===== src/rtl/apb_router_if.sv =====
// rtl/apb_router_if.sv - master-side APB bus bundle for apb_router
//
// Purpose : groups the APB request/response signals between one master and
//           the router.
// Modports: master - drives paddr/pdata/pstb/psel/penable/pwrite,
//                    samples prdata/pready/perr
//           slave  - the router side, mirror image of master
interface apb_router_if #(
  parameter int ADDR_WIDTH = 32,
  parameter int DATA_WIDTH = 32
);
  logic [ADDR_WIDTH-1:0]   paddr;
  logic [DATA_WIDTH-1:0]   pdata;
  logic [DATA_WIDTH/8-1:0] pstb;
  logic                    psel;
  logic                    penable;
  logic                    pwrite;
  logic [DATA_WIDTH-1:0]   prdata;
  logic                    pready;
  logic                    perr;

  modport master (
    output paddr, pdata, pstb, psel, penable, pwrite,
    input  prdata, pready, perr
  );

  modport slave (
    input  paddr, pdata, pstb, psel, penable, pwrite,
    output prdata, pready, perr
  );
endinterface


===== src/rtl/apb_router.sv =====
// rtl/apb_router.sv - APB 1-to-N address-decoding router with error capture
//
// Purpose : decodes the master address onto one of NUM_SLAVES slave ports,
//           returns that slave's response, answers decode misses itself and
//           (optionally) aborts transfers to slaves that never become ready.
// Ports   : clk, rts      - clock, synchronous active-high reset
//           m_apb         - master APB bus (apb_router_if.slave)
//           s_sel/s_enable- per-slave select / enable
//           s_data        - per-slave read data, slave i in slice i
//           s_ready/s_perr- per-slave ready / error
//           err_valid/err_addr/err_clr - sticky router-error record
// Config  : define APB_ROUTER_TIMEOUT_EN to build the ACCESS timeout counter
//           and the ERR response; without it a silent slave stalls the bus.
module apb_router #(
  parameter int ADDR_WIDTH = 32,
  parameter int DATA_WIDTH = 32,
  parameter int NUM_SLAVES = 4,
  // Slice i (bits [i*ADDR_WIDTH +: ADDR_WIDTH]) belongs to slave i:
  // slave0 = 0x0/0x8000_0000, slave1 = 0x8000_0000, slave2 = 0x9000_0000,
  // slave3 = 0xA000_0000 (the last three with mask 0xF000_0000).
  parameter logic [NUM_SLAVES*ADDR_WIDTH-1:0] SLAVE_BASE =
    {32'hA000_0000, 32'h9000_0000, 32'h8000_0000, 32'h0000_0000},
  parameter logic [NUM_SLAVES*ADDR_WIDTH-1:0] SLAVE_MASK =
    {32'hF000_0000, 32'hF000_0000, 32'hF000_0000, 32'h8000_0000},
  parameter int TIMEOUT_CYCLES = 255
) (
  input  logic                             clk,
  input  logic                             rts,
  apb_router_if.slave                      m_apb,
  output logic [NUM_SLAVES-1:0]            s_sel,
  output logic [NUM_SLAVES-1:0]            s_enable,
  input  logic [NUM_SLAVES*DATA_WIDTH-1:0] s_data,
  input  logic [NUM_SLAVES-1:0]            s_ready,
  input  logic [NUM_SLAVES-1:0]            s_perr,
  output logic                             err_valid,
  output logic [ADDR_WIDTH-1:0]            err_addr,
  input  logic                             err_clr
);
  localparam int IDX_W = (NUM_SLAVES > 1) ? $clog2(NUM_SLAVES) : 1;

  typedef enum logic [1:0] {IDLE, SETUP, ACCESS, ERR} state_t;

  state_t                  state_q, state_d;
  logic [IDX_W-1:0]        idx_q, idx_d;
  logic                    miss_q, miss_d;
  logic                    err_valid_q, err_valid_d;
  logic [ADDR_WIDTH-1:0]   err_addr_q, err_addr_d;

  logic [IDX_W-1:0]        dec_idx;
  logic                    dec_miss;
  logic                    err_event;
  logic [NUM_SLAVES-1:0]   sel_c, en_c;
  logic                    pready_c, perr_c;
  logic [DATA_WIDTH-1:0]   prdata_c;

`ifdef APB_ROUTER_TIMEOUT_EN
  localparam int CNT_W = $clog2(TIMEOUT_CYCLES + 1);
  logic [CNT_W-1:0]        cnt_q, cnt_d;
`endif

  // Write data and strobes are not routed; slaves take them from the master bus.
  logic unused_wr_path;
  assign unused_wr_path = ^{m_apb.pdata, m_apb.pstb, m_apb.pwrite};

  // Scan from the top so the lowest matching index is the one left standing.
  always_comb begin
    dec_idx  = '0;
    dec_miss = 1'b1;
    for (int i = NUM_SLAVES - 1; i >= 0; i--) begin
      if ((m_apb.paddr & SLAVE_MASK[i*ADDR_WIDTH +: ADDR_WIDTH]) ==
          SLAVE_BASE[i*ADDR_WIDTH +: ADDR_WIDTH]) begin
        dec_idx  = IDX_W'(i);
        dec_miss = 1'b0;
      end
    end
  end

  always_comb begin
    state_d   = state_q;
    idx_d     = idx_q;
    miss_d    = miss_q;
    sel_c     = '0;
    en_c      = '0;
    pready_c  = 1'b0;
    perr_c    = 1'b0;
    prdata_c  = '0;
    err_event = 1'b0;
`ifdef APB_ROUTER_TIMEOUT_EN
    cnt_d     = cnt_q;
`endif
    case (state_q)
      IDLE: begin
        if (m_apb.psel && !m_apb.penable) begin
          state_d = SETUP;
          idx_d   = dec_idx;
          miss_d  = dec_miss;
        end
      end
      SETUP: begin
        if (!miss_q) sel_c[idx_q] = m_apb.psel;
        state_d = m_apb.psel ? ACCESS : IDLE;
`ifdef APB_ROUTER_TIMEOUT_EN
        cnt_d = '0;
`endif
      end
      ACCESS: begin
        if (miss_q) begin
          pready_c = 1'b1;
          perr_c   = 1'b1;
        end else begin
          sel_c[idx_q] = m_apb.psel;
          en_c[idx_q]  = m_apb.penable;
          pready_c     = s_ready[idx_q];
          perr_c       = s_perr[idx_q];
          prdata_c     = s_data[idx_q*DATA_WIDTH +: DATA_WIDTH];
        end
        // A master that drops psel loses its transfer silently.
        if (!m_apb.psel) begin
          state_d = IDLE;
        end else if (pready_c) begin
          state_d   = IDLE;
          err_event = miss_q;
        end
`ifdef APB_ROUTER_TIMEOUT_EN
        else if (cnt_q == CNT_W'(TIMEOUT_CYCLES - 1)) begin
          state_d   = ERR;
          err_event = 1'b1;
        end else begin
          cnt_d = cnt_q + 1'b1;
        end
`endif
      end
      ERR: begin
        pready_c = 1'b1;
        perr_c   = 1'b1;
        state_d  = IDLE;
      end
      default: state_d = IDLE;
    endcase
  end

  // A new error in the same cycle as err_clr overrides the clear.
  always_comb begin
    err_valid_d = err_valid_q;
    err_addr_d  = err_addr_q;
    if (err_event && (!err_valid_q || err_clr)) begin
      err_valid_d = 1'b1;
      err_addr_d  = m_apb.paddr;
    end else if (err_clr) begin
      err_valid_d = 1'b0;
    end
  end

  always_ff @(posedge clk) begin
    if (rts) begin
      state_q     <= IDLE;
      idx_q       <= '0;
      miss_q      <= 1'b0;
      err_valid_q <= 1'b0;
      err_addr_q  <= '0;
    end else begin
      state_q     <= state_d;
      idx_q       <= idx_d;
      miss_q      <= miss_d;
      err_valid_q <= err_valid_d;
      err_addr_q  <= err_addr_d;
    end
  end

`ifdef APB_ROUTER_TIMEOUT_EN
  always_ff @(posedge clk) begin
    if (rts) cnt_q <= '0;
    else     cnt_q <= cnt_d;
  end
`endif

  // Reset silences every output in the same cycle, not just after the edge.
  assign s_sel        = rts ? '0   : sel_c;
  assign s_enable     = rts ? '0   : en_c;
  assign m_apb.pready = rts ? 1'b0 : pready_c;
  assign m_apb.perr   = rts ? 1'b0 : perr_c;
  assign m_apb.prdata = rts ? '0   : prdata_c;
  assign err_valid    = err_valid_q;
  assign err_addr     = err_addr_q;
endmodule


===== src/flat_wrapper.sv =====
// flat-port wrapper written by rule: the top's interface ports become plain ports
module apb_router_flat 
#(
  parameter int ADDR_WIDTH = 32,
  parameter int DATA_WIDTH = 32,
  parameter int NUM_SLAVES = 4,
                                                                    
                                                                          
                                                                 
  parameter logic [NUM_SLAVES*ADDR_WIDTH-1:0] SLAVE_BASE =
    {32'hA000_0000, 32'h9000_0000, 32'h8000_0000, 32'h0000_0000},
  parameter logic [NUM_SLAVES*ADDR_WIDTH-1:0] SLAVE_MASK =
    {32'hF000_0000, 32'hF000_0000, 32'hF000_0000, 32'h8000_0000},
  parameter int TIMEOUT_CYCLES = 255
)
  (clk, rts, s_sel, s_enable, s_data, s_ready, s_perr, err_valid, err_addr, err_clr, m_apb_paddr, m_apb_pdata, m_apb_pstb, m_apb_psel, m_apb_penable, m_apb_pwrite, m_apb_prdata, m_apb_pready, m_apb_perr);
  apb_router_if #(.ADDR_WIDTH(ADDR_WIDTH), .DATA_WIDTH(DATA_WIDTH)) m_apb_i ();
  input  logic clk;
  input  logic rts;
  output logic [NUM_SLAVES-1:0] s_sel;
  output logic [NUM_SLAVES-1:0] s_enable;
  input  logic [NUM_SLAVES*DATA_WIDTH-1:0] s_data;
  input  logic [NUM_SLAVES-1:0] s_ready;
  input  logic [NUM_SLAVES-1:0] s_perr;
  output logic err_valid;
  output logic [ADDR_WIDTH-1:0] err_addr;
  input  logic err_clr;
  input wire logic [$bits(m_apb_i.paddr)-1:0] m_apb_paddr;
  input wire logic [$bits(m_apb_i.pdata)-1:0] m_apb_pdata;
  input wire logic [$bits(m_apb_i.pstb)-1:0] m_apb_pstb;
  input wire logic [$bits(m_apb_i.psel)-1:0] m_apb_psel;
  input wire logic [$bits(m_apb_i.penable)-1:0] m_apb_penable;
  input wire logic [$bits(m_apb_i.pwrite)-1:0] m_apb_pwrite;
  output wire logic [$bits(m_apb_i.prdata)-1:0] m_apb_prdata;
  output wire logic [$bits(m_apb_i.pready)-1:0] m_apb_pready;
  output wire logic [$bits(m_apb_i.perr)-1:0] m_apb_perr;
  assign m_apb_i.paddr = m_apb_paddr;
  assign m_apb_i.pdata = m_apb_pdata;
  assign m_apb_i.pstb = m_apb_pstb;
  assign m_apb_i.psel = m_apb_psel;
  assign m_apb_i.penable = m_apb_penable;
  assign m_apb_i.pwrite = m_apb_pwrite;
  assign m_apb_prdata = m_apb_i.prdata;
  assign m_apb_pready = m_apb_i.pready;
  assign m_apb_perr = m_apb_i.perr;
  apb_router #(.ADDR_WIDTH(ADDR_WIDTH), .DATA_WIDTH(DATA_WIDTH), .NUM_SLAVES(NUM_SLAVES), .SLAVE_BASE(SLAVE_BASE), .SLAVE_MASK(SLAVE_MASK), .TIMEOUT_CYCLES(TIMEOUT_CYCLES)) u_core (.clk(clk), .rts(rts), .m_apb(m_apb_i), .s_sel(s_sel), .s_enable(s_enable), .s_data(s_data), .s_ready(s_ready), .s_perr(s_perr), .err_valid(err_valid), .err_addr(err_addr), .err_clr(err_clr));
endmodule

===== config.mk =====
export PLATFORM = ihp-sg13g2
export DESIGN_NAME = apb_router_flat
export DESIGN_NICKNAME = d
export VERILOG_FILES = /design/src/rtl/apb_router_if.sv /design/src/rtl/apb_router.sv /design/src/flat_wrapper.sv
export SDC_FILE = /design/constraint.sdc
export NUM_CORES = 1
export LEC_CHECK = 0
export ABC_AREA = 1
export BUFFER_PORTS_ARGS = -buffer_cell sg13g2_buf_4
export CORE_ASPECT_RATIO = 1.75
export CORE_MARGIN = 20
export CORE_UTILIZATION = 38
export DETAILED_ROUTE_END_ITERATION = 6
export PLACE_DENSITY = 0.79
export SLEW_MARGIN = 20
export SYNTH_ARGS = -nofsm -noshare
export SYNTH_HDL_FRONTEND = slang
export SYNTH_SLANG_ARGS = --single-unit

===== constraint.sdc =====
create_clock -name clk -period 1.15 [get_ports clk]
set_clock_uncertainty 0.2 [all_clocks]
set_input_delay 0.1725 -clock clk [delete_from_list [all_inputs] [get_ports clk]]
set_output_delay 0.1725 -clock clk [all_outputs]
set_load 0.005 [all_outputs]

Yosys cells after proc, flatten, opt, wreduce, memory -nomap -nowiden
Index checks and enable logic that the tools add are counted.

operators by class
  order comparisons = 2
  equality and inequality tests = 8
  shifts and indexed selects = 1
  mux-type cells = 40
  bitwise gates (word level) = 2
  reductions and logical operators = 12

operator list
  cell                number
  $shiftx 128x8->32   1
  $mux 32             3
  $logic_not 32->1    1
  $mux 4              6
  $mux 1              17
  $mux 2              8
  $eq 4x4->1 const B  3
  $and 4x4->4         2
  $pmux 2 s4          1
  $bmux 1 s2          2
  $eq 2x2->1 const B  2
  $pmux 1 s2          2
  $reduce_and 2->1    2
  $logic_and 1x1->1   3
  $lt 2x3->1 const B  1
  $ne 3x2->1 const B  1
  $demux 1 s2         1
  $eq 2x1->1 const B  1
  $ge 2x1->1 const B  1
  $logic_not 1->1     2
  $logic_not 2->1     1
  $ne 2x1->1 const B  1
  $reduce_bool 2->1   1
  $reduce_or 2->1     1
  $logic_or 1x1->1    1

word-level totals
  flip-flop bits (word level) = 38
  input port bits = 210
  output and inout port bits = 75
  word-level logic and storage cells = 70

Logic depth before layout (Yosys ltp)
Gate-level depths: netlist of the first run.

  word-level depth = 9
  depth in mapped cells = 7
  mapped depth without buffers = 6

Worst setup path before layout of the first run
OpenSTA, ideal clock, no wires.

  path kind = flip-flop to output port
  start = register u_core.idx_q[1]
  end = output port m_apb_prdata[10]
  arrival = 709 ps
  required time = 777 ps
  setup slack = 69 ps
  stages on the path, launching flop included = 6
  buffers on the path = 1
  cells stage by stage = dfrbpq_1 > nand2_1 > inv_2 > buf_2 > a22oi_1 > a21oi_1

on the way
  longest elaborated chain between the ends = 4

RTL lines
  what                    RTL line            text
  from (decl)             apb_router.sv:44    logic [IDX_W-1:0] idx_q, idx_d;
  from (signal assigned)  apb_router.sv:163   idx_q <= idx_d;
  $shiftx 128x8->32       apb_router.sv:115   prdata_c = s_data[idx_q*DATA_WIDTH +: DATA_WIDTH];
  $mux 32                 apb_router.sv:107   if (miss_q) begin
  $mux 32                 apb_router.sv:91    case (state_q)
  $mux 32                 apb_router.sv:182   assign m_apb.prdata = rts ? '0 : prdata_c;
  to (decl)               flat_wrapper.sv:34  output wire logic [$bits(m_apb_i.prdata)-1:0] m_apb_prdata;

No other way between the ends.

Worst setup path after layout of the first run
  start = register u_core.state_q[0]
  end = output port s_sel[0]

on the way
  longest elaborated chain between the ends = 4
  elaborated cells on any way between the ends = 5
  classes of those cells = 2 x eq/ne; 2 x mux; 1 x reduce/logical

RTL lines
  what                                      RTL line            text
  from (decl)                               apb_router.sv:43    state_t state_q, state_d;
  from (signal assigned)                    apb_router.sv:162   state_q <= state_d;
  $eq 2x1->1 or $eq 2x2->1 (tied branches)  apb_router.sv:91
  $reduce_or 2->1 (no line) (*)             --
  $mux 4 (*)                                --
  $mux 4 (*)                                apb_router.sv:178   assign s_sel = rts ? '0 : sel_c;
  to (decl)                                 flat_wrapper.sv:20  output logic [NUM_SLAVES-1:0] s_sel;

Every way passes the cells marked *; elsewhere a longest branch is shown, timed or not.

==> flow_summary.json, run 1 <==
{
  "core_area_um2": 11350,
  "post-synth-top-count-cell": "a21oi_1",
  "post-route-period-util_pct": 135.4,
  "numPlacedInstances": 683,
  "synth_simple_gate_area_share_pct": 8.219,
  "powerDensity_nw_per_um2": 340.2,
  "finalNonFillerCells": 734,
  "cts_num_sinks": 38,
  "global_route_wire_length_before_repair_mm": 33.16,
  "synth_largest_type_area_fraction_pct": 41.95,
  "ys_top_cells_by_count": "a21oi_1 (72), a22oi_1 (64), inv_1 (43), dfrbpq_1 (38), o21ai_1 (37)",
  "grt_setup_unrepaired": "yes",
  "port_buffers": 247,
  "post_synthesis_compound_gate_area_fraction_pct": 37.93,
  "fp-row-count": 37,
  "routabilityCongestion": 0.5593,
  "cts_tree": "built",
  "crit_arrival_ns": 1.18,
  "cts-htree-levels": 3,
  "detailedPlace.worstSlack_ns": -0.1689,
  "remaining_routing_drc_violations": 0,
  "dr_total_vias": 4926,
  "ir_drop_mv": 10.66,
  "count_of_antenna_violating_nets_left_after_detailed_routing": 0,
  "post-route-min-period_ns": 1.557,
  "violations": "negative setup slack",
  "drive_above_1_share_pct": 53.13,
  "avgViaCountPerCell": 6.711,
  "required_ns": 0.78,
  "die_height_um": 183.0,
  "worst_setup_path_start_kind": "flop",
  "timing.critical_path.fanout_max": 4,
  "post_synthesis_cells": 325,
  "dr.pass1.iters": 5,
  "highest_clock_rate_ghz": 0.6424,
  "yosys-top-cells-area": "dfrbpq_1 (42%), a22oi_1 (16%), a21oi_1 (15%), o21ai_1 (7.6%), inv_1 (5.3%)",
  "leakage_power_figure_uw": 0.2155,
  "overflow": 0,
  "taps": 0,
  "synth_sequential_area_ratio_pct": 41.95,
  "antenna_found_initial": 0,
  "ys_ff_latch": 38,
  "max_capacitance_violation_total": 0,
  "synth_flop_cell": "dfrbpq_1",
  "maxSlewViolCount": 0,
  "run_status": "finished with violations",
  "synth.lib_cells_used.distinct": 23,
  "synthXorXnorAreaFrac_pct": 0,
  "crit_path_end_kind": "output pin",
  "fin_nets": 944,
  "worstHoldPathType": "primary input to flop",
  "hold_viol_final": 0,
  "clk_root_buffer_cell": "buf_8",
  "hpwlAfterDp_mm": 16.96,
  "area_growth_synth_to_finish_pct": 144.6,
  "clock_latency_ns": 0.18,
  "grt_start_max_net_pins": 9,
  "track_usage_pct": 14.14,
  "die_w_um": 121.7,
  "post_drt_wl_per_cell_um": 40.13,
  "drv_fanout": 0,
  "worst_slew_margin_rel_pct": 92.77,
  "criticalPathCategory": "flop to output pin",
  "synth_comb_area_leader": "compound AO/OA/AOI/OAI gates",
  "drtIter0Drc": 686,
  "report.final.setup_viol": 79,
  "clockBufferDepth": 2,
  "tritoncts.num_buffers": 9,
  "first_global_vias": 4056,
  "worst_slew_pin_slew_ns": 0.1813,
  "worst_slack_ns": -0.4066,
  "clkSlewWorstSetupHoldPaths_ns": 0.03,
  "yosysWarnings": 1,
  "routed_wirelength_mm": 29.46,
  "post_synth.cell_area_avg_um2": 13.66,
  "largest_area_contributor_in_the_netlist": "dfrbpq_1",
  "mappedNetlistArea_um2": 4440,
  "area_enclosed_by_the_die_boundary_um2": 22270,
  "muxShareOfSynthArea_pct": 0,
  "start_util_pct": 39.13,
  "io-pin-count": 285,
  "num_antenna_cells": 0
}
==> path summary, 6_finish.rpt <==
| path | startpoint | to | slack (ns) | depth (start not counted) |
|---|---|---|---|---|
| worst max-delay path | u_core.state_q[0]$_SDFFE_PP0P_ | s_sel[0] | -0.41 | 7 |
| worst min-delay path | m_apb_paddr[8] | u_core.err_addr[8]$_SDFFE_PP0P_ | 0.02 | 3 |
| worst max register to register | u_core.state_q[0]$_SDFFE_PP0P_ | u_core.err_addr[17]$_SDFFE_PP0P_ | -0.33 | 10 |
| worst min register to register | u_core.err_addr[30]$_SDFFE_PP0P_ | u_core.err_addr[30]$_SDFFE_PP0P_ | 0.12 | 2 |
==> flip-flops by register name (all words and copies together), names as in the netlist <==
register	count
u_core.err_addr	32
u_core.err_valid	1
u_core.idx_q	2
u_core.miss_q	1
u_core.state_q	2
==> kinds of logic after synthesis <==
kind of cell           after synthesis
buffers and inverters               72
flip-flops                          38
AO/OA/AOI/OAI                      173
AND/OR/NAND/NOR                     41
other                                1
==> timing repair <==
item | in CTS | in global routing
setup buffers | 26 | 12
endpoints found under the hold margin | 8 | 0
gates resized for setup | 76 | 75
hold buffers | 8 | 0
pin swaps | 23 | 37
setup endpoints to repair | 70 | 79
==> layer usage <==
| metal | track usage, % | share of wire [%] | vias up | wire length (um) |
|---|---|---|---|---|
| Metal4 | 1.955 | 16 | 10 | 4582 |
| Metal3 | 19.86 | 39 | 567 | 11590 |
| Metal2 | 36.63 | 45 | 2373 | 13260 |
| Metal1 | - | - | 1976 | - |
| Metal5 | 0 | 0.098 | - | 29 |
==> where the power goes <==
part / switching, uW / total (uW) / internal (uW)
Clock: 413 / 993 / 580
Sequential: 10.5 / 1820 / 1810
Combinational: 348 / 885 / 537
Total: 771 / 3690 / 2920
==> layout by cell type, fill, tap and decap left out, types with 2 or more instances in the layout <==
cell type / synthesis / layout
buf_1: 12 / 53
buf_8: 2 / 58
nor3_2: 1 / 2
nand2_1: 9 / 4
tiehi: 1 / 38
buf_16: 0 / 13
inv_2: 3 / 3
a21oi_2: 0 / 21
buf_4: 4 / 242
nand2b_1: 2 / 2
inv_1: 43 / 41
dlygate4sd3_1: 0 / 8
buf_2: 8 / 22
dfrbpq_2: 0 / 5
nor2b_1: 7 / 4
nor2_2: 2 / 11
a21oi_1: 72 / 51
o21ai_1: 37 / 37
a22oi_1: 64 / 64
inv_4: 0 / 3
nand2_2: 0 / 5
nand3_1: 5 / 5
dfrbpq_1: 38 / 33
nor2b_2: 0 / 3
==> final cells by class <==
class	instances	area, um2
clock inverter	2	10.89
clock buffer	9	212.3
timing repair buffer	387	5973
tie	38	275.8
multi-input combinational	214	2234
sequential	38	1871
inverter	46	284.9
fill	156	484.4
==> critical path: stages, from the launching register on <==
cell      delay, ns
dfrbpq_2       0.21
buf_2          0.09
nand3_1        0.13
nand2b_1       0.11
nand3_1        0.15
buf_4          0.13
nor2_2         0.08
buf_8          0.09
==> metrics by stage <==
step / cell area, um2 / utilization (%) / total power, uW / setup TNS (ns) / hold WS, ns
2_1_floorplan: 4708 / - / 2006 / 0 / 0.02522
3_3_place_gp: 9126 / 80.44 / 2477 / -2.014 / 0.07803
3_5_place_dp: 9134 / 80.51 / 2495 / -4.373 / 0.08046
4_1_cts: 10250 / 90.32 / 3458 / -11.42 / 0.0002681
5_1_grt: 10860 / 95.73 / 3774 / -22.36 / 0.0004950
6_report: 10860 / 95.73 / 3695 / -19.51 / 0.01652
No activity file was read; power rests on OpenSTA's default activity.
==> run 2: changes to the inputs <==
- clock period: 1.15 -> 1.5 ns (I/O delays scaled with it)
==> run 2 against run 1 <==
Effect of this change: the flow now finishes without violations; critical path depth is the same; utilization shrank 15 points; wire length fell by 36%; sequential share of layout area rose by 3.2 points; global-route usage decreased by 3.2 points; non-clock buffer count decreased by 73; critical path type unchanged; highest routed layer is now Metal4.
==> flow_summary.json, run 2 (synthesized netlist as in run 1, its figures left out) <==
{
  "post-route-min-period_ns": 1.485,
  "antenna_found_initial": 0,
  "worst_slew_margin_rel_pct": 87.03,
  "largest_reg_flops": 32,
  "detailedPlace.worstSlack_ns": -0.02165,
  "dr_total_vias": 3452,
  "required_ns": 1.07,
  "report.final.setup_viol": 0,
  "timing.critical_path.max_delay_family": "buffers and inverters",
  "routabilityCongestion": 0.5648,
  "taps": 0,
  "fillCellCount": 480,
  "crit_path_top_delay_cell": "dfrbpq_2",
  "die_height_um": 183.0,
  "share_comb_of_total_power_pct": 19.6,
  "power_switching_share_pct": 17.17,
  "post-route-period-util_pct": 99.03,
  "timing.reg2reg.worst_path_depth": 8,
  "ir_drop_mv": 7.105,
  "fin_nets": 871,
  "crit_path_end": "m_apb_prdata[20]",
  "global_route_wire_length_before_repair_mm": 25.88,
  "routed_wirelength_mm": 18.92,
  "worst_slack_ns": 0.01452,
  "timing.rr.start": "u_core.state_q[0]$_SDFFE_PP0P_",
  "hpwlAfterDp_mm": 16.47,
  "count_of_antenna_violating_nets_left_after_detailed_routing": 0,
  "timing.critical_path.fanout_max": 7,
  "start_util_pct": 39.13,
  "pwr-share-seq_pct": 53.5,
  "dr.pass1.iters": 4,
  "p_clk_share_pct": 26.9,
  "drive_above_1_share_pct": 47.05,
  "drv_fanout": 0,
  "timing.critical_path.buf_inv": 4,
  "multi_input_area_um2": 2126,
  "layout.cells.most_common": "buf_4",
  "worst_slew_pin_slew_ns": 0.3253,
  "clock_latency_ns": 0.17,
  "num_antenna_cells": 0,
  "maxSlewViolCount": 0,
  "track_usage_pct": 10.93,
  "power_uw": 2600,
  "leakage_power_figure_uw": 0.2400,
  "metal4_length_um": 303,
  "io-pin-count": 285,
  "criticalPathCategory": "flop to output pin",
  "drtIter0Drc": 274,
  "cts_num_sinks": 38,
  "clk_root_buffer_cell": "buf_8",
  "fp-row-count": 37,
  "final_core_occ_pct": 80.41,
  "total_number_of_cells_along_the_worst_setup_path": 7,
  "cp-startpoint": "u_core.idx_q[0]$_SDFFE_PP0P_",
  "avgViaCountPerCell": 5.222,
  "worst-r2r-setup-slack_ns": 0.18,
  "clkSlewWorstSetupHoldPaths_ns": 0.03,
  "remaining_routing_drc_violations": 0,
  "crit_path_cell_trace": "inv_4 -> nor2_2 -> buf_8 -> buf_2 -> a22oi_1 -> a21oi_1 -> buf_4",
  "commonest_non_fill_non_tap_cells_in_the_layout": "buf_4 (252), a22oi_1 (64), a21oi_1 (64)",
  "crit_path_end_kind": "output pin",
  "drt-metal2-wl_mm": 9.886,
  "cpPeakStageDelay_ns": 0.22,
  "hold_viol_final": 0,
  "layout.area.seq_um2": 1867,
  "regToRegEndpoint": "u_core.err_addr[30]$_SDFFE_PP0P_",
  "area_growth_synth_to_finish_pct": 105.5,
  "grt_setup_unrepaired": "yes",
  "first_global_vias": 3374,
  "route.top_layer_used": "Metal4",
  "metal3_wire_length_mm": 8.726,
  "max_capacitance_violation_total": 0,
  "highest_clock_rate_ghz": 0.6732,
  "die_w_um": 121.7,
  "run_status": "complete, no violations",
  "numPlacedInstances": 640,
  "post_drt_wl_per_cell_um": 28.62,
  "cts-htree-levels": 3,
  "crit_arrival_ns": 1.06,
  "core_area_um2": 11350,
  "worstHoldPathType": "primary input to flop",
  "powerDensity_nw_per_um2": 285.0,
  "cts_tree": "built",
  "tritoncts.num_buffers": 9,
  "total_switching_power_uw": 446.4,
  "worst_setup_path_start_kind": "flop",
  "overflow": 0,
  "clockBufferDepth": 2,
  "grt_start_max_net_pins": 9,
  "internal_power_uw": 2153,
  "port_buffers": 247,
  "area_enclosed_by_the_die_boundary_um2": 22270,
  "hold_ws_ns": 0.05978,
  "finalNonFillerCells": 661
}
run 2: metrics by stage:
step / cell area, um2 / setup TNS (ns)
floorplan: 4708 / 0
global placement: 8522 / 0
detailed placement: 8522 / -0.05979
CTS: 8836 / -0.01753
global route: 9123 / -0.3887
finish: 9123 / 0
run 2: power by group through the flow:
stage	Clock [uW]	Sequential (uW)	Combinational, uW
finish	699	1390	510
global route	754	1390	544
CTS	710	1390	467
detailed placement	0	1400	458
global placement	0	1400	445
floorplan	0	1400	137
run 2: worst min-delay path by stage:
stage | from | depth (start not counted) | end | slack [ns]
5_1_grt | m_apb_paddr[8] | 3 | u_core.err_addr[8]$_SDFFE_PP0P_ | 0.05
4_1_cts | m_apb_paddr[19] | 3 | u_core.err_addr[19]$_SDFFE_PP0P_ | 0.05
3_3_place_gp | u_core.err_addr[5]$_SDFFE_PP0P_ | 2 | u_core.err_addr[5]$_SDFFE_PP0P_ | 0.08
2_1_floorplan | u_core.err_addr[3]$_SDFFE_PP0P_ | 2 | u_core.err_addr[3]$_SDFFE_PP0P_ | 0.07
6_report | m_apb_paddr[18] | 3 | u_core.err_addr[18]$_SDFFE_PP0P_ | 0.06
3_5_place_dp | u_core.err_addr[3]$_SDFFE_PP0P_ | 2 | u_core.err_addr[3]$_SDFFE_PP0P_ | 0.08
run 2: timing repair:
action	CTS	global route
endpoints found under the hold margin	2	0
resized for setup	16	43
setup buffers	2	7
endpoints found under the setup margin	33	38
hold buffers	1	0
pin swaps	0	10
run 2: area by class of cell:
| class | instances | share of cell area (%) |
|---|---|---|
| inverter | 46 | 2.983 |
| sequential | 38 | 20.47 |
| clock inverter | 2 | 0.1193 |
| clock buffer | 9 | 2.327 |
| timing repair buffer | 314 | 47.77 |
| multi-input combinational | 214 | 23.31 |
| tie | 38 | 3.023 |
run 2: routing by layer:
layer,up-vias,track usage [%]
Metal1,1834,-
Metal2,1555,27.48
Metal3,63,17.23
Metal4,0,0
Metal5,-,0
run 2: worst reg2reg max path: cells and delay by family, from the launching register on:
kind	cells	stage delay (ns)
simple gates	2	0.19
buf+inv	5	0.56
compound gates	1	0.08
flops	1	0.17
==> run 3: changes to the inputs <==
==> constraint.sdc (replaced) <==
create_clock -name clk -period 1.5 [get_ports clk]
set_clock_uncertainty 0.2 [all_clocks]
set_input_delay 0.225 -clock clk [delete_from_list [all_inputs] [get_ports clk]]
set_output_delay 0.225 -clock clk [all_outputs]
set_load 0.02 [all_outputs]
==> run 3 against run 2 <==
Effect of this change: the run now ends with negative setup slack unresolved; flip-flop and latch count did not move; worst setup slack got worse by 0.015 ns; critical path depth rose by 1; critical path type unchanged; combinational power fell by 1%; first-iteration DRC count fell by 14%; fmax fell by 0.99%; sequential power barely moved; final cell count did not move.
==> flow_summary.json, run 3 (synthesized netlist as in run 1, its figures left out) <==
{
  "taps": 0,
  "global_route_wire_length_before_repair_mm": 26.43,
  "maxSlewViolCount": 0,
  "commonest_non_fill_non_tap_cells_in_the_layout": "buf_4 (253), a21oi_1 (65), a22oi_1 (64)",
  "cts_num_sinks": 38,
  "timing.critical_path.max_delay_family": "buffers and inverters",
  "layout.area.seq_um2": 1869,
  "cpPeakStageDelay_ns": 0.22,
  "start_util_pct": 39.13,
  "post-route-min-period_ns": 1.500,
  "cts-htree-levels": 3,
  "grt_start_max_net_pins": 9,
  "power_switching_share_pct": 17.25,
  "ir_drop_mv": 6.619,
  "power_uw": 2599,
  "post_drt_wl_per_cell_um": 28.16,
  "fp-row-count": 37,
  "worst_slew_pin_slew_ns": 0.3177,
  "num_antenna_cells": 0,
  "clock_latency_ns": 0.17,
  "clockBufferDepth": 2,
  "port_buffers": 247,
  "worst-r2r-setup-slack_ns": 0.21,
  "timing.critical_path.fanout_max": 7,
  "internal_power_uw": 2151,
  "criticalPathCategory": "flop to output pin",
  "cp-startpoint": "u_core.idx_q[0]$_SDFFE_PP0P_",
  "area_enclosed_by_the_die_boundary_um2": 22270,
  "drive_above_1_share_pct": 47.20,
  "drv_fanout": 0,
  "timing.rr.start": "u_core.miss_q$_SDFFE_PP0P_",
  "hpwlAfterDp_mm": 16.43,
  "antenna_found_initial": 0,
  "dr_total_vias": 3401,
  "routabilityCongestion": 0.5706,
  "count_of_antenna_violating_nets_left_after_detailed_routing": 0,
  "routed_wirelength_mm": 18.62,
  "grt_setup_unrepaired": "yes",
  "fillCellCount": 483,
  "worst_setup_path_start_kind": "flop",
  "required_ns": 1.07,
  "drtIter0Drc": 236,
  "worst_slew_margin_rel_pct": 87.33,
  "report.final.setup_viol": 1,
  "timing.critical_path.buf_inv": 5,
  "die_w_um": 121.7,
  "clk_root_buffer_cell": "buf_8",
  "die_height_um": 183.0,
  "worstHoldPathType": "primary input to flop",
  "first_global_vias": 3381,
  "p_clk_share_pct": 27.0,
  "largest_reg_flops": 32,
  "leakage_power_figure_uw": 0.2399,
  "cts_tree": "built",
  "violations": "negative setup slack",
  "clkSlewWorstSetupHoldPaths_ns": 0.02,
  "area_growth_synth_to_finish_pct": 105.0,
  "remaining_routing_drc_violations": 0,
  "track_usage_pct": 11.12,
  "tritoncts.num_buffers": 9,
  "overflow": 0,
  "io-pin-count": 285,
  "highest_clock_rate_ghz": 0.6665,
  "fin_nets": 871,
  "worst_hold_startpoint": "m_apb_paddr[31]",
  "share_comb_of_total_power_pct": 19.4,
  "max_capacitance_violation_total": 0,
  "crit_path_cell_trace": "inv_4 -> nor2_2 -> buf_8 -> buf_1 -> buf_1 -> a22oi_1 -> a21oi_2 -> buf_8",
  "worst_slack_ns": -0.0002792,
  "multi_input_area_um2": 2110,
  "finalNonFillerCells": 661,
  "dr.pass1.iters": 4,
  "crit_arrival_ns": 1.08,
  "crit_path_end_kind": "output pin",
  "core_area_um2": 11350,
  "avgViaCountPerCell": 5.145,
  "post-route-period-util_pct": 100.0,
  "run_status": "finished with violations",
  "pwr-share-seq_pct": 53.6,
  "numPlacedInstances": 636,
  "hold_viol_final": 0,
  "total_switching_power_uw": 448.3,
  "powerDensity_nw_per_um2": 285.6,
  "layout.cells.most_common": "buf_4",
  "final_core_occ_pct": 80.22,
  "crit_path_top_delay_cell": "dfrbpq_2"
}
-- run 3: cell type report --
class / count / area share [%]
tie: 38 / 3.030
clock inverter: 2 / 0.1196
inverter: 46 / 2.931
sequential: 38 / 20.53
multi-input combinational: 214 / 23.19
timing repair buffer: 314 / 47.87
clock buffer: 9 / 2.333
-- run 3: path summary, 6_finish.rpt --
check | end | cells past startpoint
setup / recovery | m_apb_prdata[11] | 8
hold / removal | u_core.miss_q$_SDFFE_PP0P_ | 3
setup reg to reg | u_core.err_addr[31]$_SDFFE_PP0P_ | 8
hold reg to reg | u_core.err_addr[2]$_SDFFE_PP0P_ | 2
-- run 3: worst reg2reg max path, stage by stage (launching register included) --
cell and delay, ns:
dfrbpq_1 0.21, inv_1 0.08, a21oi_1 0.08, nand2_1 0.06, buf_4 0.10, buf_1 0.14, buf_1 0.13, o21ai_1 0.13
a21oi_1 0.05
-- run 3: power groups by stage --
| stage | Sequential (uW) | Combinational [uW] | Clock [uW] |
|---|---|---|---|
| after CTS | 1390 | 482 | 716 |
| after floorplan | 1400 | 141 | 0 |
| after detailed placement | 1400 | 466 | 0 |
| final | 1390 | 505 | 701 |
| after global routing | 1390 | 540 | 757 |
| after global placement | 1400 | 456 | 0 |
-- run 3: layer usage --
metal,share of wire [%],global-route usage (%),vias up,wire (um)
Metal5,0,0,-,0
Metal4,1.5,0.4368,0,285
Metal3,47,17.39,55,8660
Metal2,52,27.68,1522,9669
Metal1,-,-,1824,-
-- run 3: through the flow --
stage,cell area (um2),hold WS (ns),TNS (ns),setup slack [ns]
3_3_place_gp,8555,0.07824,0,0.05887
4_1_cts,8918,0.04396,0,0.003884
3_5_place_dp,8555,0.08033,0,0.02100
5_1_grt,9101,0.05303,-0.3519,-0.07750
2_1_floorplan,4708,0.07772,0,0.2761
6_report,9101,0.04940,-0.0002792,-0.0002792
-- run 3: what timing repair did --
action,in CTS,in global routing
setup endpoints to repair,33,36
pin swaps,1,7
gates resized for setup,16,27
endpoints found under the hold margin,2,0
hold buffers,1,0
setup buffers,6,9
